===== src/rtl/fifo_pkg.sv =====
// Shared sizing constants for the synchronous FIFO pointer logic.
package fifo_pkg;

    localparam int unsigned ADDR_W = 3;
    localparam int unsigned PTR_W  = ADDR_W + 1;
    localparam int unsigned DEPTH  = 2 ** ADDR_W;

endpackage : fifo_pkg


===== src/rtl/fifo_ptr_cnt.sv =====
// Enable-gated wrapping pointer counter; exposes both current and next-state value.
module fifo_ptr_cnt #(
    parameter int unsigned Width = 4
) (
    input  logic             clk,
    input  logic             rst_n,
    input  logic             en,
    output logic [Width-1:0] cnt,
    output logic [Width-1:0] cnt_nxt
);

    logic [Width-1:0] cnt_q, cnt_d;

    always_comb begin
        cnt_d = cnt_q;
        if (en) begin
            cnt_d = cnt_q + Width'(1);
        end
    end

    always_ff @(posedge clk or negedge rst_n) begin
        if (!rst_n) begin
            cnt_q <= '0;
        end else begin
            cnt_q <= cnt_d;
        end
    end

    assign cnt     = cnt_q;
    assign cnt_nxt = cnt_d;

endmodule : fifo_ptr_cnt


===== src/rtl/fifo_ptr_ctrl.sv =====
// FIFO read/write pointer controller with registered full/empty and overflow/underflow pulses.
// Optional FIFO_LEVEL_EN adds a registered occupancy output `level`.
module fifo_ptr_ctrl
    import fifo_pkg::*;
#(
    parameter int unsigned ADDR_W = fifo_pkg::ADDR_W
) (
    input  logic              clk,
    input  logic              rst_n,
    input  logic              wr_en,
    input  logic              rd_en,
    output logic [ADDR_W:0]   wr_ptr,
    output logic [ADDR_W:0]   rd_ptr,
    output logic [ADDR_W-1:0] wr_addr,
    output logic [ADDR_W-1:0] rd_addr,
    output logic              wr_ack,
    output logic              rd_ack,
    output logic              full,
    output logic              empty,
    output logic              overflow,
    output logic              underflow
`ifdef FIFO_LEVEL_EN
    ,
    output logic [ADDR_W:0]   level
`endif
);

    logic [ADDR_W:0] wr_nxt, rd_nxt;
    logic            full_q, full_d;
    logic            empty_q, empty_d;
    logic            overflow_q, overflow_d;
    logic            underflow_q, underflow_d;

    assign wr_ack = wr_en & ~full_q;
    assign rd_ack = rd_en & ~empty_q;

    fifo_ptr_cnt #(
        .Width (ADDR_W + 1)
    ) u_wr_cnt (
        .clk     (clk),
        .rst_n   (rst_n),
        .en      (wr_ack),
        .cnt     (wr_ptr),
        .cnt_nxt (wr_nxt)
    );

    fifo_ptr_cnt #(
        .Width (ADDR_W + 1)
    ) u_rd_cnt (
        .clk     (clk),
        .rst_n   (rst_n),
        .en      (rd_ack),
        .cnt     (rd_ptr),
        .cnt_nxt (rd_nxt)
    );

    // Flags come from next-state pointers so they land in the same cycle as the pointers.
    always_comb begin
        empty_d     = (wr_nxt == rd_nxt);
        full_d      = (wr_nxt[ADDR_W] != rd_nxt[ADDR_W]) &&
                      (wr_nxt[ADDR_W-1:0] == rd_nxt[ADDR_W-1:0]);
        overflow_d  = wr_en & full_q;
        underflow_d = rd_en & empty_q;
    end

    always_ff @(posedge clk or negedge rst_n) begin
        if (!rst_n) begin
            full_q      <= 1'b0;
            empty_q     <= 1'b1;
            overflow_q  <= 1'b0;
            underflow_q <= 1'b0;
        end else begin
            full_q      <= full_d;
            empty_q     <= empty_d;
            overflow_q  <= overflow_d;
            underflow_q <= underflow_d;
        end
    end

`ifdef FIFO_LEVEL_EN
    logic [ADDR_W:0] level_q, level_d;

    always_comb begin
        level_d = wr_nxt - rd_nxt;
    end

    always_ff @(posedge clk or negedge rst_n) begin
        if (!rst_n) begin
            level_q <= '0;
        end else begin
            level_q <= level_d;
        end
    end

    assign level = level_q;
`endif

    assign wr_addr   = wr_ptr[ADDR_W-1:0];
    assign rd_addr   = rd_ptr[ADDR_W-1:0];
    assign full      = full_q;
    assign empty     = empty_q;
    assign overflow  = overflow_q;
    assign underflow = underflow_q;

endmodule : fifo_ptr_ctrl

===== config.mk =====
export PLATFORM = asap7
export DESIGN_NAME = fifo_ptr_ctrl
export DESIGN_NICKNAME = d
export VERILOG_FILES = /design/src/rtl/fifo_pkg.sv /design/src/rtl/fifo_ptr_cnt.sv /design/src/rtl/fifo_ptr_ctrl.sv
export SDC_FILE = /design/constraint.sdc
export NUM_CORES = 1
export LEC_CHECK = 0
export BUFFER_PORTS_ARGS = -buffer_cell BUFx2_ASAP7_75t_R
export CAP_MARGIN = 20
export CELL_PAD_IN_SITES_DETAIL_PLACEMENT = 1
export CELL_PAD_IN_SITES_GLOBAL_PLACEMENT = 1
export CORE_UTILIZATION = 35
export CORNER = BC
export DETAILED_ROUTE_END_ITERATION = 8
export GPL_ROUTABILITY_DRIVEN = 0
export PLACE_DENSITY = 0.76
export SKIP_LAST_GASP = 1
export SLEW_MARGIN = 20
export SYNTH_ARGS = -nofsm -noshare
export SYNTH_HDL_FRONTEND = slang
export SYNTH_SLANG_ARGS = --single-unit

===== constraint.sdc =====
# times in ps, capacitances in fF
create_clock -name clk -period 160 [get_ports clk]
set_input_delay 32 -clock clk [delete_from_list [all_inputs] [get_ports clk]]
set_output_delay 32 -clock clk [all_outputs]
set_load 2 [all_outputs]

===== asap7_excerpts/config.mk =====
# Excerpt of asap7/config.mk
# A value set with ?= is a default, which the design's own settings replace.
export DONT_USE_CELLS          = *x1p*_ASAP7* *xp*_ASAP7*
export DONT_USE_CELLS          += SDF* ICG*
export IO_PLACER_H             ?= M4
export IO_PLACER_V             ?= M5
export PLACE_DENSITY ?= 0.60
export MIN_ROUTING_LAYER       ?= M2
export MIN_CLK_ROUTING_LAYER   ?= M4
export MAX_ROUTING_LAYER       ?= M7

===== asap7_excerpts/tech.lef =====
# Excerpt of asap7/lef/asap7_tech_1x_201209.lef
LAYER M1
  TYPE ROUTING ;
  DIRECTION VERTICAL ;
  PITCH 0.036 ;
  WIDTH 0.018 ;
END M1
LAYER M2
  TYPE ROUTING ;
  DIRECTION HORIZONTAL ;
  WIDTH 0.018 ;
  PITCH 0.045 0.036 ;
END M2
LAYER M3
  TYPE ROUTING ;
  DIRECTION VERTICAL ;
  PITCH 0.036 ;
  WIDTH 0.018 ;
END M3
LAYER M4
  TYPE ROUTING ;
  DIRECTION HORIZONTAL ;
  PITCH 0.048 ;
  WIDTH 0.024 ;
END M4
LAYER M5
  TYPE ROUTING ;
  DIRECTION VERTICAL ;
  PITCH 0.048 ;
  WIDTH 0.024 ;
END M5
LAYER M6
  TYPE ROUTING ;
  DIRECTION HORIZONTAL ;
  PITCH 0.064 ;
  WIDTH 0.032 ;
END M6
LAYER M7
  TYPE ROUTING ;
  DIRECTION VERTICAL ;
  PITCH 0.064 ;
  WIDTH 0.032 ;
  TYPE ROUTING ;
  DIRECTION VERTICAL ;
END M7
# Excerpt of asap7/lef/asap7sc7p5t_28_R_1x_220121a.lef
SITE asap7sc7p5t
  CLASS CORE ;
  SIZE 0.054 BY 0.270 ;
END asap7sc7p5t

===== asap7_excerpts/setRC.tcl =====
# Excerpt of asap7/setRC.tcl
# Resistance in kohm and capacitance in fF, per um of wire. Final timing uses extracted values instead.
set_layer_rc -layer M2 -resistance 4.62311E-02 -capacitance 1.84542E-01
set_layer_rc -layer M3 -resistance 3.63251E-02 -capacitance 1.53955E-01
set_layer_rc -layer M4 -resistance 2.03083E-02 -capacitance 1.89434E-01
set_layer_rc -layer M5 -resistance 1.93005E-02 -capacitance 1.71593E-01
set_layer_rc -layer M6 -resistance 1.18619E-02 -capacitance 1.76146E-01
set_layer_rc -layer M7 -resistance 1.25311E-02 -capacitance 1.47030E-01
set_wire_rc -signal -resistance 3.23151E-02 -capacitance 1.73323E-01
set_wire_rc -clock -resistance 5.13971E-02 -capacitance 1.44549E-01

===== asap7_excerpts/cells.lib =====
/* An excerpt, not the whole library; the values are those that the flow read. It holds, for a
   selection of cell families, the type with the most total area after synthesis (run 1). Some cells
   of the worst setup path after synthesis (run 1) are included. Delay tables are given for some
   arcs of that path, cut to the rows and columns near its slews and loads. Of an arc's conditions,
   only those that set its delay on the path are kept. Units and nominal conditions, the same in
   each file, are given once. Everything else is left out. */
/* asap7/lib/NLDM/asap7sc7p5t_INVBUF_RVT_FF_nldm_220122.lib.gz */
library (asap7sc7p5t_INVBUF_RVT_FF_nldm_211120) {
  delay_model : table_lookup;
  capacitive_load_unit (1,ff);
  leakage_power_unit : "1pW";
  time_unit : "1ps";
  voltage_unit : "1V";
  nom_temperature : 0;
  nom_voltage : 0.77;
  operating_conditions (PVT_0P77V_0C) {
    process : 1;
    temperature : 0;
    voltage : 0.77;
  }
  cell (BUFx2_ASAP7_75t_R) {
    area : 0.0729;
    leakage_power () {
      value : 86.9786;
    }
    pin (Y) {
      direction : output;
      function : "A";
    }
    pin (A) {
      direction : input;
      capacitance : 0.577042;
      rise_capacitance : 0.577042;
      fall_capacitance : 0.576706;
    }
  }
  cell (INVx1_ASAP7_75t_R) {
    area : 0.04374;
    leakage_power () {
      value : 32.6162;
    }
    pin (Y) {
      direction : output;
      function : "!A";
    }
    pin (A) {
      direction : input;
      capacitance : 0.683716;
      rise_capacitance : 0.683678;
      fall_capacitance : 0.683716;
    }
  }
}
/* asap7/lib/NLDM/asap7sc7p5t_SIMPLE_RVT_FF_nldm_211120.lib.gz */
library (asap7sc7p5t_SIMPLE_RVT_FF_nldm_250407) {
  lu_table_template (delay_template_7x7) {
    variable_1 : input_net_transition;
    variable_2 : total_output_net_capacitance;
  }
  cell (AND4x2_ASAP7_75t_R) {
    area : 0.11664;
    pin (Y) {
      direction : output;
      function : "(A * B * C * D)";
      timing () {
        related_pin : "D";
        timing_sense : positive_unate;
        timing_type : combinational;
        cell_rise (delay_template_7x7) {
          index_1 ("10, 20");
          index_2 ("1.44, 2.88");
          values ( \
            "26.9154, 30.1883", \
            "27.9629, 31.232" \
          );
        }
      }
    }
    pin (A) {
      direction : input;
      capacitance : 0.656848;
      rise_capacitance : 0.655768;
      fall_capacitance : 0.656848;
    }
    pin (B) {
      direction : input;
      capacitance : 0.613642;
      rise_capacitance : 0.613642;
      fall_capacitance : 0.602716;
    }
    pin (C) {
      direction : input;
      capacitance : 0.611367;
      rise_capacitance : 0.611367;
      fall_capacitance : 0.600087;
    }
    pin (D) {
      direction : input;
      capacitance : 0.629098;
      rise_capacitance : 0.629098;
      fall_capacitance : 0.616871;
    }
  }
  cell (NAND2x2_ASAP7_75t_R) {
    area : 0.1458;
    pin (Y) {
      direction : output;
      function : "(!A) + (!B)";
      timing () {
        related_pin : "B";
        timing_sense : negative_unate;
        timing_type : combinational;
        cell_fall (delay_template_7x7) {
          index_1 ("20, 40, 80");
          index_2 ("2.88, 5.76");
          values ( \
            "10.1078, 13.9841", \
            "12.4305, 17.5801", \
            "14.888, 21.7986" \
          );
        }
      }
    }
    pin (A) {
      direction : input;
      capacitance : 2.09909;
      rise_capacitance : 2.09909;
      fall_capacitance : 2.03619;
    }
    pin (B) {
      direction : input;
      capacitance : 2.22176;
      rise_capacitance : 2.21795;
      fall_capacitance : 2.22176;
    }
  }
  cell (OR4x1_ASAP7_75t_R) {
    area : 0.10206;
    pin (Y) {
      direction : output;
      function : "(A) + (B) + (C) + (D)";
      timing () {
        related_pin : "D";
        timing_sense : positive_unate;
        timing_type : combinational;
        cell_fall (delay_template_7x7) {
          index_1 ("10, 20");
          index_2 ("0.72, 1.44");
          values ( \
            "26.2724, 29.148", \
            "27.7786, 30.6621" \
          );
        }
      }
    }
    pin (A) {
      direction : input;
      capacitance : 0.65693;
      rise_capacitance : 0.65693;
      fall_capacitance : 0.65538;
    }
    pin (B) {
      direction : input;
      capacitance : 0.613645;
      rise_capacitance : 0.602144;
      fall_capacitance : 0.613645;
    }
    pin (C) {
      direction : input;
      capacitance : 0.612334;
      rise_capacitance : 0.599666;
      fall_capacitance : 0.612334;
    }
    pin (D) {
      direction : input;
      capacitance : 0.630443;
      rise_capacitance : 0.61667;
      fall_capacitance : 0.630443;
    }
  }
  cell (XNOR2x1_ASAP7_75t_R) {
    area : 0.17496;
    pin (Y) {
      direction : output;
      function : "(A * B) + (!A * !B)";
      timing () {
        related_pin : "A";
        timing_sense : positive_unate;
        timing_type : combinational;
        when : "B";
        cell_rise (delay_template_7x7) {
          index_1 ("10, 20, 40");
          index_2 ("0.72, 1.44");
          values ( \
            "15.6553, 17.0891", \
            "18.3108, 19.7479", \
            "22.0157, 23.4673" \
          );
        }
      }
    }
    pin (A) {
      direction : input;
      capacitance : 1.68122;
      rise_capacitance : 1.63658;
      fall_capacitance : 1.68122;
    }
    pin (B) {
      direction : input;
      capacitance : 1.69924;
      rise_capacitance : 1.68495;
      fall_capacitance : 1.69924;
    }
  }
  cell (XNOR2x2_ASAP7_75t_R) {
    area : 0.16038;
    cell_leakage_power : 154.365;
    leakage_power () {
      value : 154.365;
    }
    pin (Y) {
      direction : output;
      function : "(A * B) + (!A * !B)";
      timing () {
        related_pin : "B";
        timing_sense : non_unate;
        timing_type : combinational;
        cell_rise (delay_template_7x7) {
          index_1 ("5, 10, 20");
          index_2 ("2.88, 5.76");
          values ( \
            "22.5535, 26.6155", \
            "24.0141, 28.081", \
            "26.647, 30.717" \
          );
        }
      }
    }
    pin (A) {
      direction : input;
      capacitance : 1.08224;
      rise_capacitance : 1.07583;
      fall_capacitance : 1.08224;
    }
    pin (B) {
      direction : input;
      capacitance : 1.01434;
      rise_capacitance : 1.01434;
      fall_capacitance : 0.918217;
    }
  }
}
/* asap7/lib/NLDM/asap7sc7p5t_SEQ_RVT_FF_nldm_220123.lib */
library (asap7sc7p5t_SEQ_RVT_FF_nldm_220123) {
  lu_table_template (delay_template_7x7) {
    variable_1 : input_net_transition;
    variable_2 : total_output_net_capacitance;
  }
  cell (DFFASRHQNx1_ASAP7_75t_R) {
    area : 0.37908;
    leakage_power () {
      value : 190.671;
    }
    pin (QN) {
      direction : output;
      function : "IQN";
      timing () {
        related_pin : "CLK";
        timing_sense : non_unate;
        timing_type : rising_edge;
        cell_rise (delay_template_7x7) {
          index_1 ("5, 10");
          index_2 ("2.88, 5.76");
          values ( \
            "46.3054, 55.9834", \
            "47.8334, 57.5094" \
          );
        }
      }
    }
    pin (CLK) {
      direction : input;
      capacitance : 0.503152;
      rise_capacitance : 0.503152;
      fall_capacitance : 0.502958;
    }
    pin (D) {
      direction : input;
      capacitance : 0.623429;
      rise_capacitance : 0.623429;
      fall_capacitance : 0.620511;
    }
    pin (RESETN) {
      direction : input;
      capacitance : 0.802909;
      rise_capacitance : 0.802909;
      fall_capacitance : 0.800303;
    }
    pin (SETN) {
      direction : input;
      capacitance : 1.16446;
      rise_capacitance : 1.16211;
      fall_capacitance : 1.16446;
    }
    ff (IQN,IQNN) {
      clear : "!SETN";
      clocked_on : "CLK";
      next_state : "!D";
      preset : "!RESETN";
    }
  }
}

; ---- The excerpt's cells in the synthesized netlist (run 1)
[synth_cell_usage]
columns = lib_cell, count, area_um2
row1 = DFFASRHQNx1, 12, 4.549
row2 = XNOR2x2, 8, 1.283
row3 = INVx1, 13, 0.569
row4 = BUFx2, 6, 0.437
row5 = XNOR2x1, 2, 0.350
row6 = NAND2x2, 2, 0.292
row7 = AND4x2, 2, 0.233
row8 = OR4x1, 2, 0.204
row9 = types not in the excerpt (6), 11, 1.050
row10 = total, 58, 8.967

; ---- Worst setup path after synthesis (run 1), arc by arc
; OpenSTA, ideal clock, no wires.
[synth_path_start]
kind = register -> register
launch_clock_arrival_ps = 0.0
[synth_path_arcs]
columns = lib_cell, pins, edges, input_slew_ps, load_fF, cell_delay_ps
row1 = DFFASRHQNx1, CLK->QN, rise->rise, 0.0, 2.90, 44.9
row2 = NAND2x2, B->Y, rise->fall, 27.6, 3.96, 12.6
row3 = OR4x1, D->Y, fall->fall, 16.6, 0.92, 28.1
row4 = XNOR2x2, B->Y, fall->rise, 11.2, 3.96, 25.9
row5 = XNOR2x1, A->Y, rise->rise, 16.3, 0.63, 17.1
row6 = AND4x2, D->Y, rise->rise, 12.4, 0.62, 25.3
[synth_capture]
arrival_time_ps = 153.8
required_ps = 145.1
setup_slack_ps = -8.7

==> metrics.txt, run 1 <==
sequential power share 26.0%; via count 583; Clock power frac 11.7%; cell taking the most area after synthesis DFFASRHQNx1; CP bufs+invs 0; clock buffer count from CTS 3; First-pass DRT Iterations 2; fin crit period 170 ps; total core area 24.4 sq um; Final Cell Area 12.8 sq um; IO Pins 24; crit path cell chain NAND2x2, OR4x1, XNOR2x2, XOR2x1, AND4x2; global route overflow 0; Comb pwr share 62.3%; Crit path largest cell delay 50 ps; Switching Power 290 uW; DRC errors left 0; DRT iter0 DRCs 3; CTS hold repair buffers 0; share of post-route cells with drive strength above 1 52.1%; Setup crit start full; clock latency on the worst-skew pair 30 ps; crit share post-route 106%; largest net degree at the start of global routing 13; CTS clock-pin slew for the worst setup and hold paths 17 ps; Detailed Route WL 162 um; Mapped Area 8.97 sq um; Area after DPL 12.3 sq um; Initial Utilization 36.7%; WL M4 14 um; Pwr per Cell Area 61600 mW/mm^2; CP max stage cell DFFASRHQNx1; crit path DAT 188 ps; HPWL after DPL 138 um; clk buf depth 2; Hold Path Class in2async; Worst Tran Pin Value 40.7 ps; pre-CTS setup slack -9.55 ps; failing checks setup timing; WP data required 179 ps; internal power 499 uW; synthesis warning total 1; fraction of synthesis flops using an asynchronous set or reset pin 100%; CTS tree built; sw frac 36.8%; fin util 52.4%; skew final 1.77 ps; Crit Path Max Fanout 5; top cell type's share of synthesized area 50.7%; Leakage Power 0.00645 uW; final worst setup slack -9.59 ps; sequential area share after synthesis 50.7%; chip width 7.06 um; CP startpoint kind flop; RSZ-0062 raised after global routing true; Rel. slew slack 87.3%; M3 wire length 79 um; Die H 7.06 um; Antenna diodes 0; I/O Buffers 23; Avg Inst Size Synth 0.155 sq um; std cell rows 18; Layout fillers 182; area grow syn2layout 42.8%; final hold viol count 0; count of cell types in the netlist 14; top-count cell post-synth INVx1; top post-synthesis cells by count 13 x INVx1, 12 x DFFASRHQNx1, 8 x XNOR2x2; largest cells by area after synthesis DFFASRHQNx1 51%, XNOR2x2 14%, INVx1 6.3%; Total Die Area 49.9 sq um; max-slew violation count 0; clock root cell BUFx2; layout net count 101; status finished with violations; Worst setup EP type flop; Synth Register Bits 12; total global-route track usage 4.43%; Max-Cap Viols 0; worst r2r src full; first-pass GRT wire length 270 um; Top delay family on crit path simple AND/OR/NAND/NOR gates; CTS HTree Levels 1; Antenna Violating Nets Remaining 0; CP Class reg2reg; average wire per standard cell 1.23 um; worst vdd ir 16400 uV; final setup violation count 2; Tot Pwr 788 uW; Fmax achieved 5900 MHz; Post-Syn Instances 58; dominant synthesized flop cell DFFASRHQNx1; vias in the first global route 619; clock sinks 12; WL M2 60 um; Via density 4.42
[kinds of logic (layout without fill, tap and decap cells)]
family / Yosys count / in the layout / synth area share (%)
buf+inv: 20 / 47 / 12.0
other cells: 1 / 12 / 0.488
flops: 12 / 12 / 50.7
xor+xnor: 11 / 11 / 20.2
simple gates: 12 / 12 / 14.0
compound gates: 2 / 2 / 2.60
[power by group through the flow]
stage / Clock [uW] / Combinational (uW) / Sequential [uW]
floorplan: 0 / 363 / 208
global placement: 0 / 472 / 209
detailed placement: 0 / 477 / 209
CTS: 94.2 / 480 / 206
global route: 99.1 / 512 / 208
finish: 92.0 / 491 / 205
[layer usage]
metal  GRT usage, %  vias up  part of all wire (%)
M7                0        -                     0
M6                0        0                     0
M5             2.47        0                   4.9
M4             2.17       16                   8.6
M3             8.04       33                    49
M2             9.30      312                    37
M1                -      222                     -
[placed cells by master (no fill, tap or decap)]
| master | synthesis | final |
|---|---|---|
| XNOR2x2 | 8 | 8 |
| INVx1 | 13 | 13 |
| OR4x1 | 2 | 2 |
| DFFASRHQNx1 | 12 | 12 |
| AND4x2 | 2 | 2 |
| AND2x2 | 4 | 4 |
| BUFx6f | 0 | 2 |
| NAND2x2 | 2 | 2 |
| XNOR2x1 | 2 | 2 |
| BUFx8 | 0 | 1 |
| TIEHIx1 | 1 | 12 |
| OAI21x1 | 2 | 2 |
| INVx3 | 1 | 1 |
| BUFx3 | 0 | 6 |
| XOR2x1 | 1 | 1 |
| OR3x1 | 2 | 2 |
| BUFx2 | 6 | 24 |
[registers in the layout, indices dropped and copies added, names as in the netlist]
signal,cells
empty,1
full,1
overflow,1
u_rd_cnt.cnt,4
u_wr_cnt.cnt,4
underflow,1
[cell type report]
cell class | instances | area, sq um | share of cell area [%]
Sequential cell | 12 | 4.55 | 35.5
Multi-Input combinational cell | 25 | 3.30 | 25.7
Timing Repair Buffer | 29 | 2.35 | 18.3
Tap cell | 36 | 1.05 | 8.20
Inverter | 14 | 0.642 | 5.01
Tie cell | 12 | 0.525 | 4.10
Clock buffer | 4 | 0.394 | 3.08
[worst register-to-register path: cells and delay by family (launching register included)]
family	cells	stage delay [ps]
xor+xnor	2	44
flops	1	50
simple gates	3	64
[stage by stage]
step	TNS (ps)	instances	hold WS (ps)
6_report	-18.3	132	1.84
5_1_grt	-30.2	132	0.946
4_1_cts	-17.9	132	2.78
3_5_place_dp	-18.9	128	36.3
3_3_place_gp	-16.6	128	36.3
2_1_floorplan	-7.44	69	6.21
[repair_timing]
action	4_1_cts	5_1_grt
resized for setup	0	4
endpoints found under the setup margin	2	4
pin swaps	3	0
setup buffers	0	0
[worst paths after layout]
kind	to	slack, ps	depth (start not counted)
setup / recovery	full	-10	5
hold reg to reg	underflow	55	2
max in group asynchronous	empty	133	1
hold / removal	u_rd_cnt.cnt[1]	2	1
min in group clk	underflow	15	2
setup reg to reg	full	-10	5
No activity file was read; power rests on OpenSTA's default activity.
==> run 2: changes to the inputs <==
--- a/config.mk
+++ b/config.mk
@@ -9,6 +9,7 @@
 export CAP_MARGIN = 20
 export CELL_PAD_IN_SITES_DETAIL_PLACEMENT = 1
 export CELL_PAD_IN_SITES_GLOBAL_PLACEMENT = 1
+export CORE_MARGIN = 0.75
 export CORE_UTILIZATION = 35
 export CORNER = BC
 export DETAILED_ROUTE_END_ITERATION = 8
==> run 2 against run 1 <==
- the run still ends with setup timing unresolved
- largest power group unchanged
- largest cell class unchanged
- count of clock-buffer cells in the layout stayed put
- via count is 2.2% higher
- worst setup slack improved by 1.1 ps
- design area is 2.2% higher
- critical path type unchanged
==> metrics.txt, run 2 (synthesis gave the netlist of run 1 again) <==
WP depth 5 (unchanged); first-pass GRT wire length 257 um (-4.8%); CP startpoint kind flop; failing checks setup timing; CTS clock-pin slew for the worst setup and hold paths 17 ps (about the same); IO Pins 24 (unchanged); Via density 4.45 (+0.70%); fin util 53.6% (+1.1 points); Die H 6.56 um (-7.1%); DRC errors left 0 (unchanged); CP max stage cell DFFASRHQNx1; skew final 1.83 ps (+0.0577 ps); std cell rows 18 (unchanged); Final Cell Area 13.1 sq um (+2.2%); pre-CTS setup slack -8.48 ps (+1.07 ps); Fmax achieved 5930 MHz (+0.64%); HPWL after DPL 137 um (-1.3%); layout net count 103 (+2.0%); DRT iter0 DRCs 1 (-2); worst r2r src full; final worst setup slack -8.51 ps (+1.08 ps); Top delay family on crit path simple AND/OR/NAND/NOR gates; clock latency on the worst-skew pair 30 ps (about the same); Worst Tran Pin Value 40.8 ps (+0.117 ps); via count 596 (+2.2%); final setup violation count 2 (unchanged); largest net degree at the start of global routing 13 (unchanged); total global-route track usage 4.99% (+0.57 points); Antenna diodes 0 (unchanged); vias in the first global route 590 (-4.7%); fin crit period 169 ps (-1.08 ps); crit path DAT 187 ps (about the same); average wire per standard cell 1.18 um (-3.9%); Rel. slew slack 87.3% (about the same); most common cell after layout, fill and taps aside BUFx2; Crit path largest cell delay 50 ps (about the same); Detailed Route WL 158 um (-2.5%); Hold Path Class in2async; CTS tree built; Max-Cap Viols 0 (unchanged); most frequent cells in the layout 21 x BUFx2, 13 x INVx1, 12 x DFFASRHQNx1, 12 x TIEHIx1, 10 x BUFx3; CTS hold repair buffers 0 (unchanged); Leakage Power 0.00679 uW (+5.2%); CTS HTree Levels 1 (unchanged); crit share post-route 105% (-0.68 points); clock sinks 12 (unchanged); Total Die Area 43.0 sq um (-14%); status finished with violations; chip width 6.56 um (-7.1%); Area after DPL 12.4 sq um (+1.2%); Pwr per Cell Area 62000 mW/mm^2 (+0.62%); clk buf depth 2 (unchanged); CP bufs+invs 0 (unchanged); final hold viol count 0 (unchanged); max-slew violation count 0 (unchanged); WP data required 179 ps (about the same); R2R Setup Slk -9 ps (about the same); worst vdd ir 15800 uV (-4.1%); I/O Buffers 23 (unchanged); Worst setup EP type flop; CP Class reg2reg; total core area 24.4 sq um (unchanged); Initial Utilization 36.7% (unchanged); Antenna Violating Nets Remaining 0 (unchanged); clock buffer count from CTS 3 (unchanged); area grow syn2layout 45.8%; worst reg2reg endpoint full; First-pass DRT Iterations 2 (unchanged); global route overflow 0 (unchanged); RSZ-0062 raised after global routing true; worst reg-to-reg path cell count 5 (unchanged); crit path cell chain NAND2x2, OR4x1, XNOR2x2, XOR2x1, AND4x2; Crit Path Max Fanout 4 (-1); share of post-route cells with drive strength above 1 53.1% (+0.98 points); clock root cell BUFx2
==> run 2: cell count changes in the layout (fill, tap and decap cells not counted) <==
cell / delta
BUFx3: +4
BUFx2: -3
BUFx6f: +1
==> run 2: repair_timing <==
action                     4_1_cts  5_1_grt
setup endpoints to repair        2        7
setup buffers                    0        1
hold endpoints to repair         0        0
gates resized for setup          0        7
pin swaps                        2        2
==> run 2: per-stage QoR <==
stage | TNS, ps | std cells | hold slack (ps) | power, uW
floorplan | -7.44 | 69 | 6.21 | 572
global placement | -12.6 | 129 | 36.2 | 695
detailed placement | -16.7 | 129 | 36.1 | 702
CTS | -18.3 | 133 | 2.41 | 794
global route | -31.9 | 134 | 2.51 | 840
finish | -17.0 | 134 | 1.83 | 810
==> run 2: area by class of cell <==
type                    instances  area [sq um]
clock buffers                   4         0.394
fillers                       177          11.3
inverters                      14         0.642
multi-input cells              25          3.30
flip-flops and latches         12          4.55
well taps                      36          1.05
tie cells                      12         0.525
repair buffers                 31          2.62
==> run 2: power breakdown <==
part / internal, uW / switching, uW / leakage [uW]
clock network: 53.2 / 39.0 / 0.000283
logic: 294 / 221 / 0.00514
registers: 169 / 34.3 / 0.00136
==> run 2: how the worst max path moves through the flow <==
stage,startpoint,end,slack [ps]
floorplan,full,empty,-4
global placement,full,empty,-6
detailed placement,full,full,-8
CTS,full,full,-9
global route,empty,empty,-12
finish,full,full,-9
==> run 2: routing by layer <==
metal  up-vias  wire length (um)  GRT usage (%)
M6           0                 0              0
M5           0                11           2.69
M3          35                77           9.49
M1         226                 -              -
M4          18                11           2.59
M2         317                57           9.95
M7           -                 0              0
